### config.mk
export PLATFORM = ihp-sg13g2
export DESIGN_NAME = multicycle_sequencer
export DESIGN_NICKNAME = d
export VERILOG_FILES = /design/src/rtl/multicycle_sequencer_pkg.sv /design/src/rtl/multicycle_sequencer_branch_resolver.sv /design/src/rtl/multicycle_sequencer.sv
export SDC_FILE = /design/constraint.sdc
export NUM_CORES = 1
export LEC_CHECK = 0
export BUFFER_PORTS_ARGS = -buffer_cell sg13g2_buf_4
export CAP_MARGIN = 20
export CORE_UTILIZATION = 55
export CTS_BUF_LIST = sg13g2_buf_2
export CTS_CLUSTER_SIZE = 5
export DETAILED_ROUTE_END_ITERATION = 8
export PLACE_DENSITY = 0.78
export SYNTH_ARGS = -nofsm -noshare
export SYNTH_HDL_FRONTEND = slang
export SYNTH_HIERARCHICAL = 1
export SYNTH_SLANG_ARGS = --single-unit
### constraint.sdc
create_clock -name clk -period 7.7 [get_ports clk]
set_clock_uncertainty 0.1 [all_clocks]
set_input_delay 1.54 -clock clk [delete_from_list [all_inputs] [get_ports clk]]
set_output_delay 1.54 -clock clk [all_outputs]
set_load 0.01 [all_outputs]
### src/rtl/multicycle_sequencer_pkg.sv
// Shared definitions for the multicycle MIPS control sequencer:
// state encoding, opcode constants and instruction classification.
package multicycle_sequencer_pkg;

    typedef enum logic [2:0] {
        ST_FETCH  = 3'd0,
        ST_DECODE = 3'd1,
        ST_EXEC   = 3'd2,
        ST_MEM    = 3'd3,
        ST_WB     = 3'd4
    } state_t;

    typedef enum logic [2:0] {
        CLS_ALU,
        CLS_LOAD,
        CLS_STORE,
        CLS_BR,
        CLS_ILLEGAL
    } instr_class_t;

    localparam logic [5:0] OP_RTYPE    = 6'b000000;
    localparam logic [5:0] OP_SPECIAL2 = 6'b011100;
    localparam logic [5:0] OP_ADDI     = 6'b001000;
    localparam logic [5:0] OP_ADDIU    = 6'b001001;
    localparam logic [5:0] OP_LW       = 6'b100011;
    localparam logic [5:0] OP_LB       = 6'b100000;
    localparam logic [5:0] OP_LBU      = 6'b100100;
    localparam logic [5:0] OP_SW       = 6'b101011;
    localparam logic [5:0] OP_SB       = 6'b101000;
    localparam logic [5:0] OP_BEQ      = 6'b000100;
    localparam logic [5:0] OP_REGIMM   = 6'b000001;
    localparam logic [5:0] OP_BLEZ     = 6'b000110;
    localparam logic [5:0] OP_BGTZ     = 6'b000111;
    localparam logic [5:0] OP_J        = 6'b000010;

    // Map an opcode to the path it takes through the sequencer.
    function automatic instr_class_t classify(input logic [5:0] op);
        case (op)
            OP_RTYPE, OP_SPECIAL2, OP_ADDI, OP_ADDIU: classify = CLS_ALU;
            OP_LW, OP_LB, OP_LBU:                     classify = CLS_LOAD;
            OP_SW, OP_SB:                             classify = CLS_STORE;
            OP_BEQ, OP_REGIMM, OP_BLEZ, OP_BGTZ, OP_J: classify = CLS_BR;
            default:                                  classify = CLS_ILLEGAL;
        endcase
    endfunction

endpackage

### src/rtl/multicycle_sequencer_branch_resolver.sv
// Combinational branch/jump resolution: decides whether a control-transfer
// opcode is taken and computes its destination address.
module branch_resolver
    import multicycle_sequencer_pkg::*;
#(
    parameter int ADDR_W = 32
) (
    input  logic [5:0]        opcode,
    input  logic [15:0]       imm16,
    input  logic [25:0]       jidx,
    input  logic [ADDR_W-1:0] pc,
    input  logic              rs_eq_rt,
    input  logic              rs_zero,
    input  logic              rs_neg,
    output logic              taken,
    output logic [ADDR_W-1:0] target
);

    logic [ADDR_W-1:0] pc_plus4;
    logic [ADDR_W-1:0] br_offset;

    assign pc_plus4  = pc + ADDR_W'(4);
    // Sign-extended word offset; addition wraps naturally at ADDR_W bits.
    assign br_offset = {{(ADDR_W-18){imm16[15]}}, imm16, 2'b00};

    // Evaluate the taken condition and select branch or jump target.
    always_comb begin
        taken  = 1'b0;
        target = pc_plus4 + br_offset;
        case (opcode)
            OP_BEQ:    taken = rs_eq_rt;
            OP_REGIMM: taken = rs_zero;
            OP_BLEZ:   taken = rs_zero | rs_neg;
            OP_BGTZ:   taken = ~rs_zero & ~rs_neg;
            OP_J: begin
                taken  = 1'b1;
                target = {pc_plus4[ADDR_W-1:28], jidx, 2'b00};
            end
            default:   taken = 1'b0;
        endcase
    end

endmodule

### src/rtl/multicycle_sequencer.sv
// Multicycle control FSM sequencing the MIPS datapath through
// FETCH/DECODE/EXEC/MEM/WB, with one architectural branch delay slot.
module multicycle_sequencer
    import multicycle_sequencer_pkg::*;
#(
    parameter int ADDR_W   = 32,
    parameter int MAX_WAIT = 15
) (
    input  logic              clk,
    input  logic              reset,
    input  logic [5:0]        opcode,
    input  logic [15:0]       imm16,
    input  logic [25:0]       jidx,
    input  logic [ADDR_W-1:0] pc,
    input  logic              rs_eq_rt,
    input  logic              rs_zero,
    input  logic              rs_neg,
    input  logic              mem_ready,
    output logic [2:0]        state,
    output logic              ir_write,
    output logic              pc_write,
    output logic [ADDR_W-1:0] pc_next,
    output logic              reg_write,
    output logic              mem_read,
    output logic              mem_write,
    output logic              in_delay_slot,
    output logic              illegal,
    output logic              mem_timeout
);

    localparam int WAIT_W = $clog2(MAX_WAIT + 1);

    state_t            state_q;
    state_t            state_d;
    instr_class_t      cls;
    logic              is_br;
    logic              pending_q;
    logic [ADDR_W-1:0] target_q;
    logic              ds_q;
    logic [WAIT_W-1:0] wait_cnt;
    logic              wait_last;
    logic              br_taken;
    logic [ADDR_W-1:0] br_target;
    logic              take_branch;

    assign cls       = classify(opcode);
    assign is_br     = (cls == CLS_BR);
    assign wait_last = (wait_cnt == WAIT_W'(MAX_WAIT - 1));

    branch_resolver #(.ADDR_W(ADDR_W)) u_branch (
        .opcode   (opcode),
        .imm16    (imm16),
        .jidx     (jidx),
        .pc       (pc),
        .rs_eq_rt (rs_eq_rt),
        .rs_zero  (rs_zero),
        .rs_neg   (rs_neg),
        .taken    (br_taken),
        .target   (br_target)
    );

    assign state         = state_q;
    // Reset suppresses every output immediately so an aborted instruction writes nothing.
    assign in_delay_slot = ds_q & ~reset;
    assign pc_next       = reset ? '0 : (pending_q ? target_q : pc + ADDR_W'(4));

    // Next-state and strobe decode; reset overrides everything.
    always_comb begin
        state_d     = state_q;
        ir_write    = 1'b0;
        pc_write    = 1'b0;
        reg_write   = 1'b0;
        mem_read    = 1'b0;
        mem_write   = 1'b0;
        illegal     = 1'b0;
        mem_timeout = 1'b0;
        take_branch = 1'b0;
        case (state_q)
            ST_FETCH: begin
                ir_write = 1'b1;
                state_d  = ST_DECODE;
            end
            ST_DECODE: begin
                if (cls == CLS_ILLEGAL) begin
                    illegal  = 1'b1;
                    pc_write = 1'b1;
                    state_d  = ST_FETCH;
                end else begin
                    // A branch in a delay slot is flagged but still walks the branch path as a NOP.
                    illegal = is_br & ds_q;
                    state_d = ST_EXEC;
                end
            end
            ST_EXEC: begin
                case (cls)
                    CLS_ALU:              state_d = ST_WB;
                    CLS_LOAD, CLS_STORE:  state_d = ST_MEM;
                    CLS_BR: begin
                        pc_write    = 1'b1;
                        take_branch = br_taken & ~ds_q;
                        state_d     = ST_FETCH;
                    end
                    default:              state_d = ST_FETCH;
                endcase
            end
            ST_MEM: begin
                mem_read  = (cls == CLS_LOAD);
                mem_write = (cls == CLS_STORE);
                if (mem_ready) begin
                    if (cls == CLS_LOAD) begin
                        state_d = ST_WB;
                    end else begin
                        pc_write = 1'b1;
                        state_d  = ST_FETCH;
                    end
                end else if (wait_last) begin
                    mem_timeout = 1'b1;
                    pc_write    = 1'b1;
                    state_d     = ST_FETCH;
                end
            end
            ST_WB: begin
                reg_write = 1'b1;
                pc_write  = 1'b1;
                state_d   = ST_FETCH;
            end
            default: state_d = ST_FETCH;
        endcase
        if (reset) begin
            state_d     = ST_FETCH;
            ir_write    = 1'b0;
            pc_write    = 1'b0;
            reg_write   = 1'b0;
            mem_read    = 1'b0;
            mem_write   = 1'b0;
            illegal     = 1'b0;
            mem_timeout = 1'b0;
            take_branch = 1'b0;
        end
    end

    // State, MEM wait counter, delay-slot flag and pending branch target.
    always_ff @(posedge clk) begin
        if (reset) begin
            state_q   <= ST_FETCH;
            pending_q <= 1'b0;
            target_q  <= '0;
            wait_cnt  <= '0;
            ds_q      <= 1'b0;
        end else begin
            state_q  <= state_d;
            wait_cnt <= (state_q == ST_MEM && state_d == ST_MEM) ? wait_cnt + WAIT_W'(1) : '0;
            if (pc_write) begin
                // Only a branch outside a delay slot opens a new delay slot.
                ds_q      <= is_br & ~ds_q;
                pending_q <= 1'b0;
            end
            if (take_branch) begin
                pending_q <= 1'b1;
                target_q  <= br_target;
            end
        end
    end

endmodule

Word-level counts from Yosys, hierarchy flattened:

Memories as Yosys holds them, arrays and structs flattened.
Cells that the tools add are included.

* input port bits: 86
* memories kept: 1
* bits in read-only memories: 192
* word-level logic and storage cells: 78
* flip-flop bits (word level): 41
* output and inout port bits: 43

* add/subtract/negate cells: 3
* mux-type cells: 37
* eq/ne operators: 15
* reductions and logical operators: 6
* bitwise operators: 11

Memories
* (name not given): depth 64, width 3, read ports 1, clocked after memory_dff 0, write ports 0, RTL line multicycle_sequencer_pkg.sv:38 `case (op)`

Operator list (count)
* $mux W32: 3
* $add A32 B3 Y32 const B: 1
* $add A32 B32 Y32: 1
* $mux W1: 25
* $eq A6 B3 Y1 const B: 3
* $eq A3 B2 Y1 const B: 5
* $mux W3: 4
* $pmux W3 S4: 1
* $eq A3 B1 Y1 const B: 2
* $eq A3 B3 Y1 const B: 2
* $eq A6 B1 Y1 const B: 1
* $eq A6 B2 Y1 const B: 1
* $logic_not A3 Y1: 2
* $pmux W3 S2: 1
* $and A1 B1 Y1: 5
* $not A1 Y1: 5
* $pmux W1 S5: 1
* $add A4 B1 Y4 const B: 1
* $eq A4 B4 Y1 const B: 1
* $pmux W1 S4: 1
* $reduce_or A2 Y1: 2
* $mux W2: 1
* $reduce_bool A2 Y1: 1
* $logic_and A1 B1 Y1: 1
* $or A1 B1 Y1: 1

Longest topological paths before layout:

Gate-level depths: netlist (run 1).
An unclocked memory read counts as a cell.

* depth after elaboration: 10
* mapped depth: 18
* depth with buffers taken out: 13

By module:

The synthesis (run 1) kept the hierarchy.

Modules (own cells, without submodules)
* branch_resolver: times used 1, area each 5622.3 sq um, cells an instance 563, seq. area each 0.0 sq um
* multicycle_sequencer: times used 1, area each 5412.3 sq um, cells an instance 368, seq. area each 2008.5 sq um

Worst setup path before layout (run 1):

OpenSTA, ideal clock, no wires.

* path kind: input-to-output
* from: in pc[5]
* to: out pc_next[30]
* stages on the path: 5
* buffers on the path: 0
* arrival time: 2518 ps
* required time: 6060 ps
* slack: 3542 ps
* path through: nand4_1 > nor4_2 > nand4_1 > xor2_1 > a21oi_1

* longest elaborated chain between the ends: 3

RTL lines
* start, declared: RTL line multicycle_sequencer.sv:14 `input logic [ADDR_W-1:0] pc,`
* $add A32 B3 Y32: RTL line multicycle_sequencer.sv:65 `assign pc_next = reset ? '0 : (pending_q ? target_q : pc + ADDR_W'(4));`
* $mux W32 (2 in a row): RTL line multicycle_sequencer.sv:65
* end, declared: RTL line multicycle_sequencer.sv:22 `output logic [ADDR_W-1:0] pc_next,`

Every way passes these cells.

Worst setup path in the final report (run 1):

* from: in pc[5]
* to: out pc_next[28]

Same word-level chain as after synthesis.

==> flow_summary.json, run 1 <==
{
  "ys_top_cells_by_count": "nor2_1, nand2_1, o21ai_1, a21oi_1, xnor2_1",
  "fanout_violations": 0,
  "antenna_found_initial": 0,
  "cts_max_level": 3,
  "fin_cells": 1110,
  "cts_hold_buf": 0,
  "cp.buffers_inverters": 4,
  "grt_pass1_wl_mm": 41.5,
  "synth-seq-area-share_pct": 18.2,
  "max_slew.worst_pin.slew_ps": 542,
  "post-place-ws_ps": 3030,
  "clockRootBuffer": "buf_2",
  "p_seq_share_pct": 52.8,
  "die_w_microns": 177,
  "die-area_sq_mm": 0.0312,
  "yosysUniqueCellTypes": 35,
  "taps": 0,
  "status": "completed",
  "pwr-share-comb_pct": 33.0,
  "ant_nets": 0,
  "grt_pass1_vias": 6730,
  "crit_required_ps": 6060,
  "drt_wl_total_mm": 25.9,
  "place_inst": 1094,
  "drive_gt1_share_pct": 13.8,
  "period_share_pct": 60.6,
  "clkTransAtPathRegs_ps": 70,
  "p_sw_share_pct": 27.3,
  "slowest_delay_ps": 250,
  "crit_fanout": 8,
  "drv_slew": 0,
  "p_int_mw": 0.394,
  "relSlewSlack_pct": 78.4,
  "cts_buffer_depth": 2,
  "wl_per_cell_microns": 23.3,
  "synth_seq_cells": 41,
  "dieHeight_microns": 177,
  "placement.io_buffers": 128,
  "cts_tree": "built",
  "cp_top_family": "simple AND/OR/NAND/NOR gates",
  "power_density_mw_per_mm2": 41.4,
  "synth.top_cell.area_share_pct": 18.2,
  "pin_count": 129,
  "grt_usage_pct": 11.1,
  "first_pass_iters": 5,
  "yosysMostFrequentCell": "nor2_1",
  "peakVddDrop_uv": 910,
  "fin_area_sq_mm": 0.0131,
  "core_sq_mm": 0.0197,
  "numClockSinks": 41,
  "max_freq_mhz": 214,
  "worst_slack_ps": 3030,
  "p_sw_mw": 0.148,
  "clock_latency_ps": 260,
  "diodes": 0,
  "syn_inst": 931,
  "startpoint_type": "input port",
  "fin_util_pct": 66.4,
  "via_count": 6781,
  "gr-total-overflow": 0,
  "cts_setup_buffers": 0,
  "cts_made_buffers": 9,
  "fill_cells": 1120,
  "crit_type": "input port to output pin",
  "syn-cell-area_sq_mm": 0.0110,
  "place_area_sq_mm": 0.0130,
  "dr.first_iter.drc_count": 363,
  "hold_class": "flop to flop",
  "synthFlopType": "dfrbpq_1",
  "finalSetupTns_ps": 0,
  "avgSynthCellArea_sq_um": 11.9,
  "fp-row-count": 37,
  "leakage_nw": 469,
  "cp-end-kind": "output pin",
  "postCtsResizedCells": 0,
  "synth_area_leaders": "dfrbpq_1, xnor2_1, mux2_1",
  "worst_path_max_delay_cell": "nand4_1",
  "vias_per_cell": 6.11,
  "yosys.area.top_type": "dfrbpq_1",
  "maxCapViolations": 0,
  "grt_setup_unrepaired": "false",
  "drc": 0,
  "syn2layout_area_growth_pct": 18.7,
  "gp_congestion": 0.514,
  "finalNetCount": 1191,
  "period_needed_ps": 4670,
  "yosys_warnings": 4,
  "setup_viol": 0,
  "critPathArrivalTime_ps": 3030,
  "dp_hpwl_mm": 21.4,
  "start_util_pct": 55.9,
  "grt_max_degree": 9,
  "finalHoldViolations": 0,
  "clkPwrFrac_pct": 14.2,
  "cp_cell_sequence": "buf_4 > buf_1 > nand4_1 > nor4_2 > buf_1 > nand4_1 > xnor2_1 > nor2_1 > nor3_1 > buf_4"
}
power groups by stage:
stage,logic [mW],clock network (mW),registers [mW]
6_report,0.179,0.0771,0.286
5_1_grt,0.197,0.0884,0.285
4_1_cts,0.178,0.0798,0.286
3_5_place_dp,0.177,0,0.292
3_3_place_gp,0.175,0,0.292
2_1_floorplan,0.111,0,0.292
path summary, 6_finish.rpt:
| path | endpoint | slack, ps | cells after the start | start |
|---|---|---|---|---|
| min reg2reg | wait_cnt[0] | 230 | 1 | wait_cnt[0] |
| max reg2reg | target_q[4] | 5600 | 7 | state[1] |
| min | wait_cnt[0] | 230 | 1 | wait_cnt[0] |
| max | pc_next[28] | 3030 | 10 | pc[5] |
layout make-up:
| type | instances | area (sq um) | area share (%) |
|---|---|---|---|
| multi-input cells | 766 | 8030 | 61.3 |
| repair buffers | 207 | 2430 | 18.6 |
| flip-flops and latches | 41 | 2010 | 15.3 |
| tie cells | 41 | 298 | 2.27 |
| inverters | 39 | 212 | 1.62 |
| clock buffers | 9 | 81.6 | 0.623 |
| clock inverters | 7 | 38.1 | 0.291 |
through the flow:
step	total power, mW	hold slack [ps]
2_1_floorplan	0.404	183
3_3_place_gp	0.468	199
3_5_place_dp	0.469	214
4_1_cts	0.544	233
5_1_grt	0.571	258
6_report	0.543	231
logic make-up (layout without fill, tap and decap cells):
family                    after synthesis  after routing  share of synthesized area, %
DFF                                    41             41                          18.2
AOI/OAI and AO/OA                     193            193                          17.5
muxes                                  45             45                          7.40
buffers and inverters                 123            262                          8.93
xor gates and xnor gates               90             90                          11.8
other                                   1             41                        0.0658
and+or+nand+nor                       438            438                          36.0
layer usage:
metal	GRT usage, %	vias to the layer above	wire length (microns)
Metal5	0	-	0
Metal4	0.0145	0	918
Metal3	17.5	183	11500
Metal2	28.2	3044	13500
Metal1	-	3554	-
state kept, by name, indices dropped and copies added (netlist names):
| signal | flops |
|---|---|
| wait_cnt | 4 |
| state | 3 |
| target_q | 32 |
| ds_q | 1 |
| pending_q | 1 |
layout by cell type (no fill, tap or decap), types with 14 or more instances in the layout:
cell type and instances:
dfrbpq_1 41, inv_1 46, nand2_1 90, xnor2_1 61
nor2b_1 14, nand3_1 42, nand2b_1 19, a221oi_1 17
o21ai_1 77, nor3_1 32, xor2_1 29, buf_1 79
tiehi 41, nor4_1 15, and2_1 50, mux2_1 45
nand4_1 28, a21oi_1 69, nor2_1 94, buf_4 128
a22oi_1 14
Power figures use the tool's default switching activity.
==> run 2, diff against run 1 <==
--- a/config.mk
+++ b/config.mk
@@ -7,11 +7,11 @@
 export LEC_CHECK = 0
 export BUFFER_PORTS_ARGS = -buffer_cell sg13g2_buf_4
 export CAP_MARGIN = 20
-export CORE_UTILIZATION = 55
+export CORE_UTILIZATION = 54
 export CTS_BUF_LIST = sg13g2_buf_2
 export CTS_CLUSTER_SIZE = 5
 export DETAILED_ROUTE_END_ITERATION = 8
-export PLACE_DENSITY = 0.78
+export PLACE_DENSITY = 0.8
 export SYNTH_ARGS = -nofsm -noshare
 export SYNTH_HDL_FRONTEND = slang
 export SYNTH_HIERARCHICAL = 1
==> constraint.sdc (replaced) <==
create_clock -name clk -period 4.03 [get_ports clk]
set_clock_uncertainty 0.1 [all_clocks]
set_input_delay 0.806 -clock clk [delete_from_list [all_inputs] [get_ports clk]]
set_output_delay 0.806 -clock clk [all_outputs]
set_load 0.01 [all_outputs]
==> run 2 against run 1 <==
Against the previous run: register-to-register slack worse by 3600 ps; routed wire length is 0.55% lower; first-iteration DRC count is 52% higher; sequential share of layout area hardly changed; final area hardly changed.
==> flow_summary.json, run 2 (synthesized netlist as in run 1, its figures left out) <==
{
  "gr-total-overflow": 0,
  "antenna_found_initial": 0,
  "final_cell_mix": "buf_4, nor2_1, nand2_1",
  "place_inst": 1093,
  "fin_util_pct": 65.7,
  "finalHoldViolations": 0,
  "p_seq_share_pct": 52.5,
  "critPathArrivalTime_ps": 3430,
  "vias_per_cell": 6.06,
  "placement.io_buffers": 128,
  "dieHeight_microns": 178,
  "relSlewSlack_pct": 81.7,
  "gp_congestion": 0.538,
  "clock_latency_ps": 270,
  "status": "completed",
  "fin_area_sq_mm": 0.0131,
  "worst_path_max_delay_cell": "o21ai_1",
  "ant_nets": 0,
  "taps": 0,
  "period_needed_ps": 3370,
  "cp_cell_sequence": "buf_4 > nand4_1 > buf_2 > buf_1 > nor3_2 > xnor2_1 > nand2_1 > o21ai_1 > a21oi_1 > o21ai_1 > a21oi_2 > nor4_2 > a221oi_1 > nor2b_1 > mux2_1 > and2_1",
  "cts_hold_buf": 0,
  "power_density_mw_per_mm2": 79.5,
  "peakVddDrop_uv": 1120,
  "layout_commonest_cell": "buf_4",
  "max_freq_mhz": 297,
  "leakage_nw": 483,
  "drc": 0,
  "r2r_start": "state[1]",
  "p_int_mw": 0.752,
  "pin_count": 129,
  "cts_made_buffers": 9,
  "fill_cells": 1130,
  "crit_required_ps": 4090,
  "grt_pass1_vias": 6611,
  "largest_register_ffs": 32,
  "drt_wl_total_mm": 25.7,
  "drv_slew": 0,
  "dp_hpwl_mm": 21.5,
  "grt_pass1_wl_mm": 40.9,
  "clockRootBuffer": "buf_2",
  "holdWs_ps": 229,
  "fp-row-count": 37,
  "p_sw_mw": 0.288,
  "pwr-share-comb_pct": 32.9,
  "cts_max_level": 3,
  "dr.first_iter.drc_count": 552,
  "drive_gt1_share_pct": 14.1,
  "grt_usage_pct": 11.0,
  "max_slew.worst_pin.slew_ps": 458,
  "wl_per_cell_microns": 23.2,
  "slowest_delay_ps": 410,
  "cp-startpoint": "pc[4]",
  "finalNetCount": 1190,
  "setup_viol": 0,
  "period_share_pct": 83.6,
  "top_register": "target_q",
  "numClockSinks": 41,
  "fin_cells": 1109,
  "grt_max_degree": 9,
  "hold_class": "flop to flop",
  "cts_setup_buffers": 0,
  "cts_tree": "built",
  "start_util_pct": 55.3,
  "clkTransAtPathRegs_ps": 80,
  "cp_top_family": "simple AND/OR/NAND/NOR gates",
  "cp-end-kind": "flop",
  "grt_setup_unrepaired": "false",
  "maxCapViolations": 0,
  "core_sq_mm": 0.0199,
  "finalSetupTns_ps": 0,
  "first_pass_iters": 4,
  "die_w_microns": 178,
  "fanout_violations": 0,
  "diodes": 0,
  "crit_path_frequent_cell": "o21ai_1",
  "cp.buffers_inverters": 3,
  "postCtsResizedCells": 0,
  "startpoint_type": "input port",
  "crit_fanout": 8,
  "place_area_sq_mm": 0.0130,
  "min_from": "wait_cnt[0]",
  "crit_type": "input port to flop",
  "cts_buffer_depth": 2,
  "via_count": 6717,
  "clkPwrFrac_pct": 14.5,
  "syn2layout_area_growth_pct": 18.7,
  "die-area_sq_mm": 0.0317,
  "p_sw_share_pct": 27.7
}
run 2: changes by cell type in the layout (fill, tap and decap cells not counted):
cell and delta:
buf_1 -4, buf_2 +3
run 2: stage by stage:
step           power [mW]  worst slack, ps
3_5_place_dp        0.897              462
4_1_cts              1.04              683
6_report             1.04              661
2_1_floorplan       0.771             1150
3_3_place_gp        0.894              577
5_1_grt              1.09              421
run 2: layout make-up:
class,instances,area [sq um],area share [%]
multi-input combinational,766,8030,61.3
timing repair buffer,206,2430,18.5
sequential,41,2010,15.3
tie,41,298,2.27
inverter,39,212,1.62
clock buffer,9,81.6,0.623
clock inverter,7,38.1,0.291
run 2: routing by layer:
metal / vias to the layer above / global-route usage [%] / wire length (microns)
Metal1: 3540 / - / -
Metal2: 2993 / 27.2 / 13200
Metal3: 180 / 17.5 / 11600
Metal4: 4 / 0.114 / 864
Metal5: - / 0 / 28
run 2: final timing paths:
kind             endpoint  slack (ps)  cells past startpoint
max          target_q[29]         660                     16
max reg2reg  target_q[28]        2030                      7
min           wait_cnt[0]         230                      1
min reg2reg   wait_cnt[0]         230                      1
run 2: power groups by stage:
stage,sequential [mW],clock (mW),combinational (mW)
6_report,0.547,0.151,0.343
5_1_grt,0.545,0.172,0.377
4_1_cts,0.547,0.155,0.340
3_5_place_dp,0.559,0,0.338
3_3_place_gp,0.559,0,0.336
2_1_floorplan,0.559,0,0.212
run 2: worst reg2reg max path, delay by kind of cell, from the launching register on:
kind,cells,stage delay [ps]
buffers and inverters,3,530
flip-flops,1,230
multiplexers,1,190
AND/OR/NAND/NOR,3,860
==> run 3, diff against run 2 <==
==> constraint.sdc (replaced) <==
create_clock -name clk -period 2.82 [get_ports clk]
set_clock_uncertainty 0.1 [all_clocks]
set_input_delay 0.564 -clock clk [delete_from_list [all_inputs] [get_ports clk]]
set_output_delay 0.564 -clock clk [all_outputs]
set_load 0.01 [all_outputs]
==> run 3 against run 2 <==
Against the previous run: global-route usage is 0.36 points higher; routed wire length is 4.3% higher; total power is 44% higher; hold slack worse by 4.6 ps; largest power group unchanged.
==> flow_summary.json, run 3 (synthesized netlist as in run 1, its figures left out) <==
{
  "first_pass_iters": 5,
  "cp.buffers_inverters": 3,
  "cts_max_level": 3,
  "hold_class": "flop to flop",
  "fanout_violations": 0,
  "cp_top_family": "simple AND/OR/NAND/NOR gates",
  "cp-startpoint": "pc[4]",
  "grt_usage_pct": 11.3,
  "numClockSinks": 41,
  "final_cell_mix": "buf_4, buf_1, nor2_1",
  "gr-total-overflow": 0,
  "post-place-ws_ps": -28.4,
  "reg2regPathDepth": 7,
  "min_from": "wait_cnt[0]",
  "start_util_pct": 55.3,
  "finalNetCount": 1257,
  "vias_per_cell": 5.95,
  "wl_metal3_mm": 11.9,
  "cp_cell_sequence": "buf_4 > buf_1 > and4_1 > and3_1 > nand3_1 > or3_1 > and3_1 > nor3_1 > buf_4",
  "max_freq_mhz": 366,
  "diodes": 0,
  "antenna_found_initial": 0,
  "max_slew.worst_pin.slew_ps": 375,
  "startpoint_type": "input port",
  "period_needed_ps": 2730,
  "grt_pass1_wl_mm": 42.3,
  "clockRootBuffer": "buf_2",
  "r2r_start": "state[1]",
  "taps": 0,
  "drt_wl_total_mm": 26.8,
  "die-area_sq_mm": 0.0317,
  "drt-metal2-wl_mm": 14.1,
  "syn2layout_area_growth_pct": 23.6,
  "dp_hpwl_mm": 22.6,
  "grt_setup_unrepaired": "false",
  "cp-end-kind": "output pin",
  "grt_pass1_vias": 6764,
  "finalSetupTns_ps": 0,
  "cts_tree": "built",
  "power_density_mw_per_mm2": 110,
  "worst_slack_ps": 88.1,
  "cts_setup_buffers": 0,
  "finalHoldViolations": 0,
  "gp_congestion": 0.523,
  "placement.io_buffers": 128,
  "top_register": "target_q",
  "clock_latency_ps": 240,
  "grt_max_degree": 9,
  "cts_made_buffers": 9,
  "wl_per_cell_microns": 22.8,
  "peakVddDrop_uv": 1500,
  "drv_slew": 0,
  "holdPathStages": 1,
  "wl_metal4_microns": 810,
  "fill_cells": 1103,
  "power.total_mw": 1.50,
  "crit_fanout": 8,
  "crit_required_ps": 2160,
  "dr.first_iter.drc_count": 413,
  "dieHeight_microns": 178,
  "fin_cells": 1176,
  "drc": 0,
  "slowest_delay_ps": 250,
  "r2r-end": "target_q[10]",
  "setup_viol": 0,
  "drive_gt1_share_pct": 14.2,
  "die_w_microns": 178,
  "ant_nets": 0,
  "cts_hold_buf": 0,
  "worst_path_max_delay_cell": "and3_1",
  "core_sq_mm": 0.0199,
  "maxCapViolations": 0,
  "cts_buffer_depth": 2,
  "place_inst": 1157,
  "crit_type": "input port to output pin",
  "worstHoldEndpoint": "wait_cnt[0]",
  "period_share_pct": 96.9,
  "critPathArrivalTime_ps": 2070,
  "fp-row-count": 37,
  "layout_commonest_cell": "buf_4",
  "via_count": 6996,
  "pin_count": 129,
  "largest_register_ffs": 32,
  "postCtsResizedCells": 0,
  "relSlewSlack_pct": 85.1,
  "r2r_slack_ps": 1110,
  "leakage_nw": 456,
  "clkTransAtPathRegs_ps": 60,
  "status": "completed"
}
run 3: metal layers:
metal	GRT usage [%]	vias to the layer above	share of wire [%]
Metal5	0	-	0
Metal2	28.3	3141	53
Metal3	18.0	175	44
Metal4	0	0	3.0
Metal1	-	3680	-
run 3: final cells by class:
type                            count  area [sq um]  share of cell area, %
Multi-Input combinational cell    766          8030                   58.9
Timing Repair Buffer              273          2970                   21.8
Sequential cell                    41          2010                   14.7
Tie cell                           41           298                   2.18
Inverter                           39           212                   1.56
Clock buffer                        9          81.6                  0.598
Clock inverter                      7          38.1                  0.279
run 3: where the power goes:
part | switching [mW] | internal [mW] | total [mW]
Clock | 0.135 | 0.0708 | 0.206
Combinational | 0.275 | 0.239 | 0.514
Sequential | 0.00181 | 0.781 | 0.783
run 3: worst register-to-register path: stages (launching register included):
cell and delay [ps]:
dfrbpq_1 240, inv_1 60, nor4_1 340, nand4_1 180
buf_1 190, buf_1 220, mux2_1 180, and2_1 80
run 3: worst max path at each step:
stage	end	slack (ps)	cells past startpoint
global route	pc_next[21]	30	9
floorplan	target_q[19]	180	16
CTS	pc_next[24]	10	10
detailed placement	target_q[28]	-30	14
global placement	target_q[28]	10	14
finish	pc_next[21]	90	9
run 3: through the flow:
stage               utilization [%]  cell area [sq um]  hold WS (ps)
floorplan                         -              11300           183
global route                   68.4              13600           258
global placement               67.7              13500           203
detailed placement             67.7              13500           208
CTS                            68.3              13600           225
finish                         68.4              13600           224
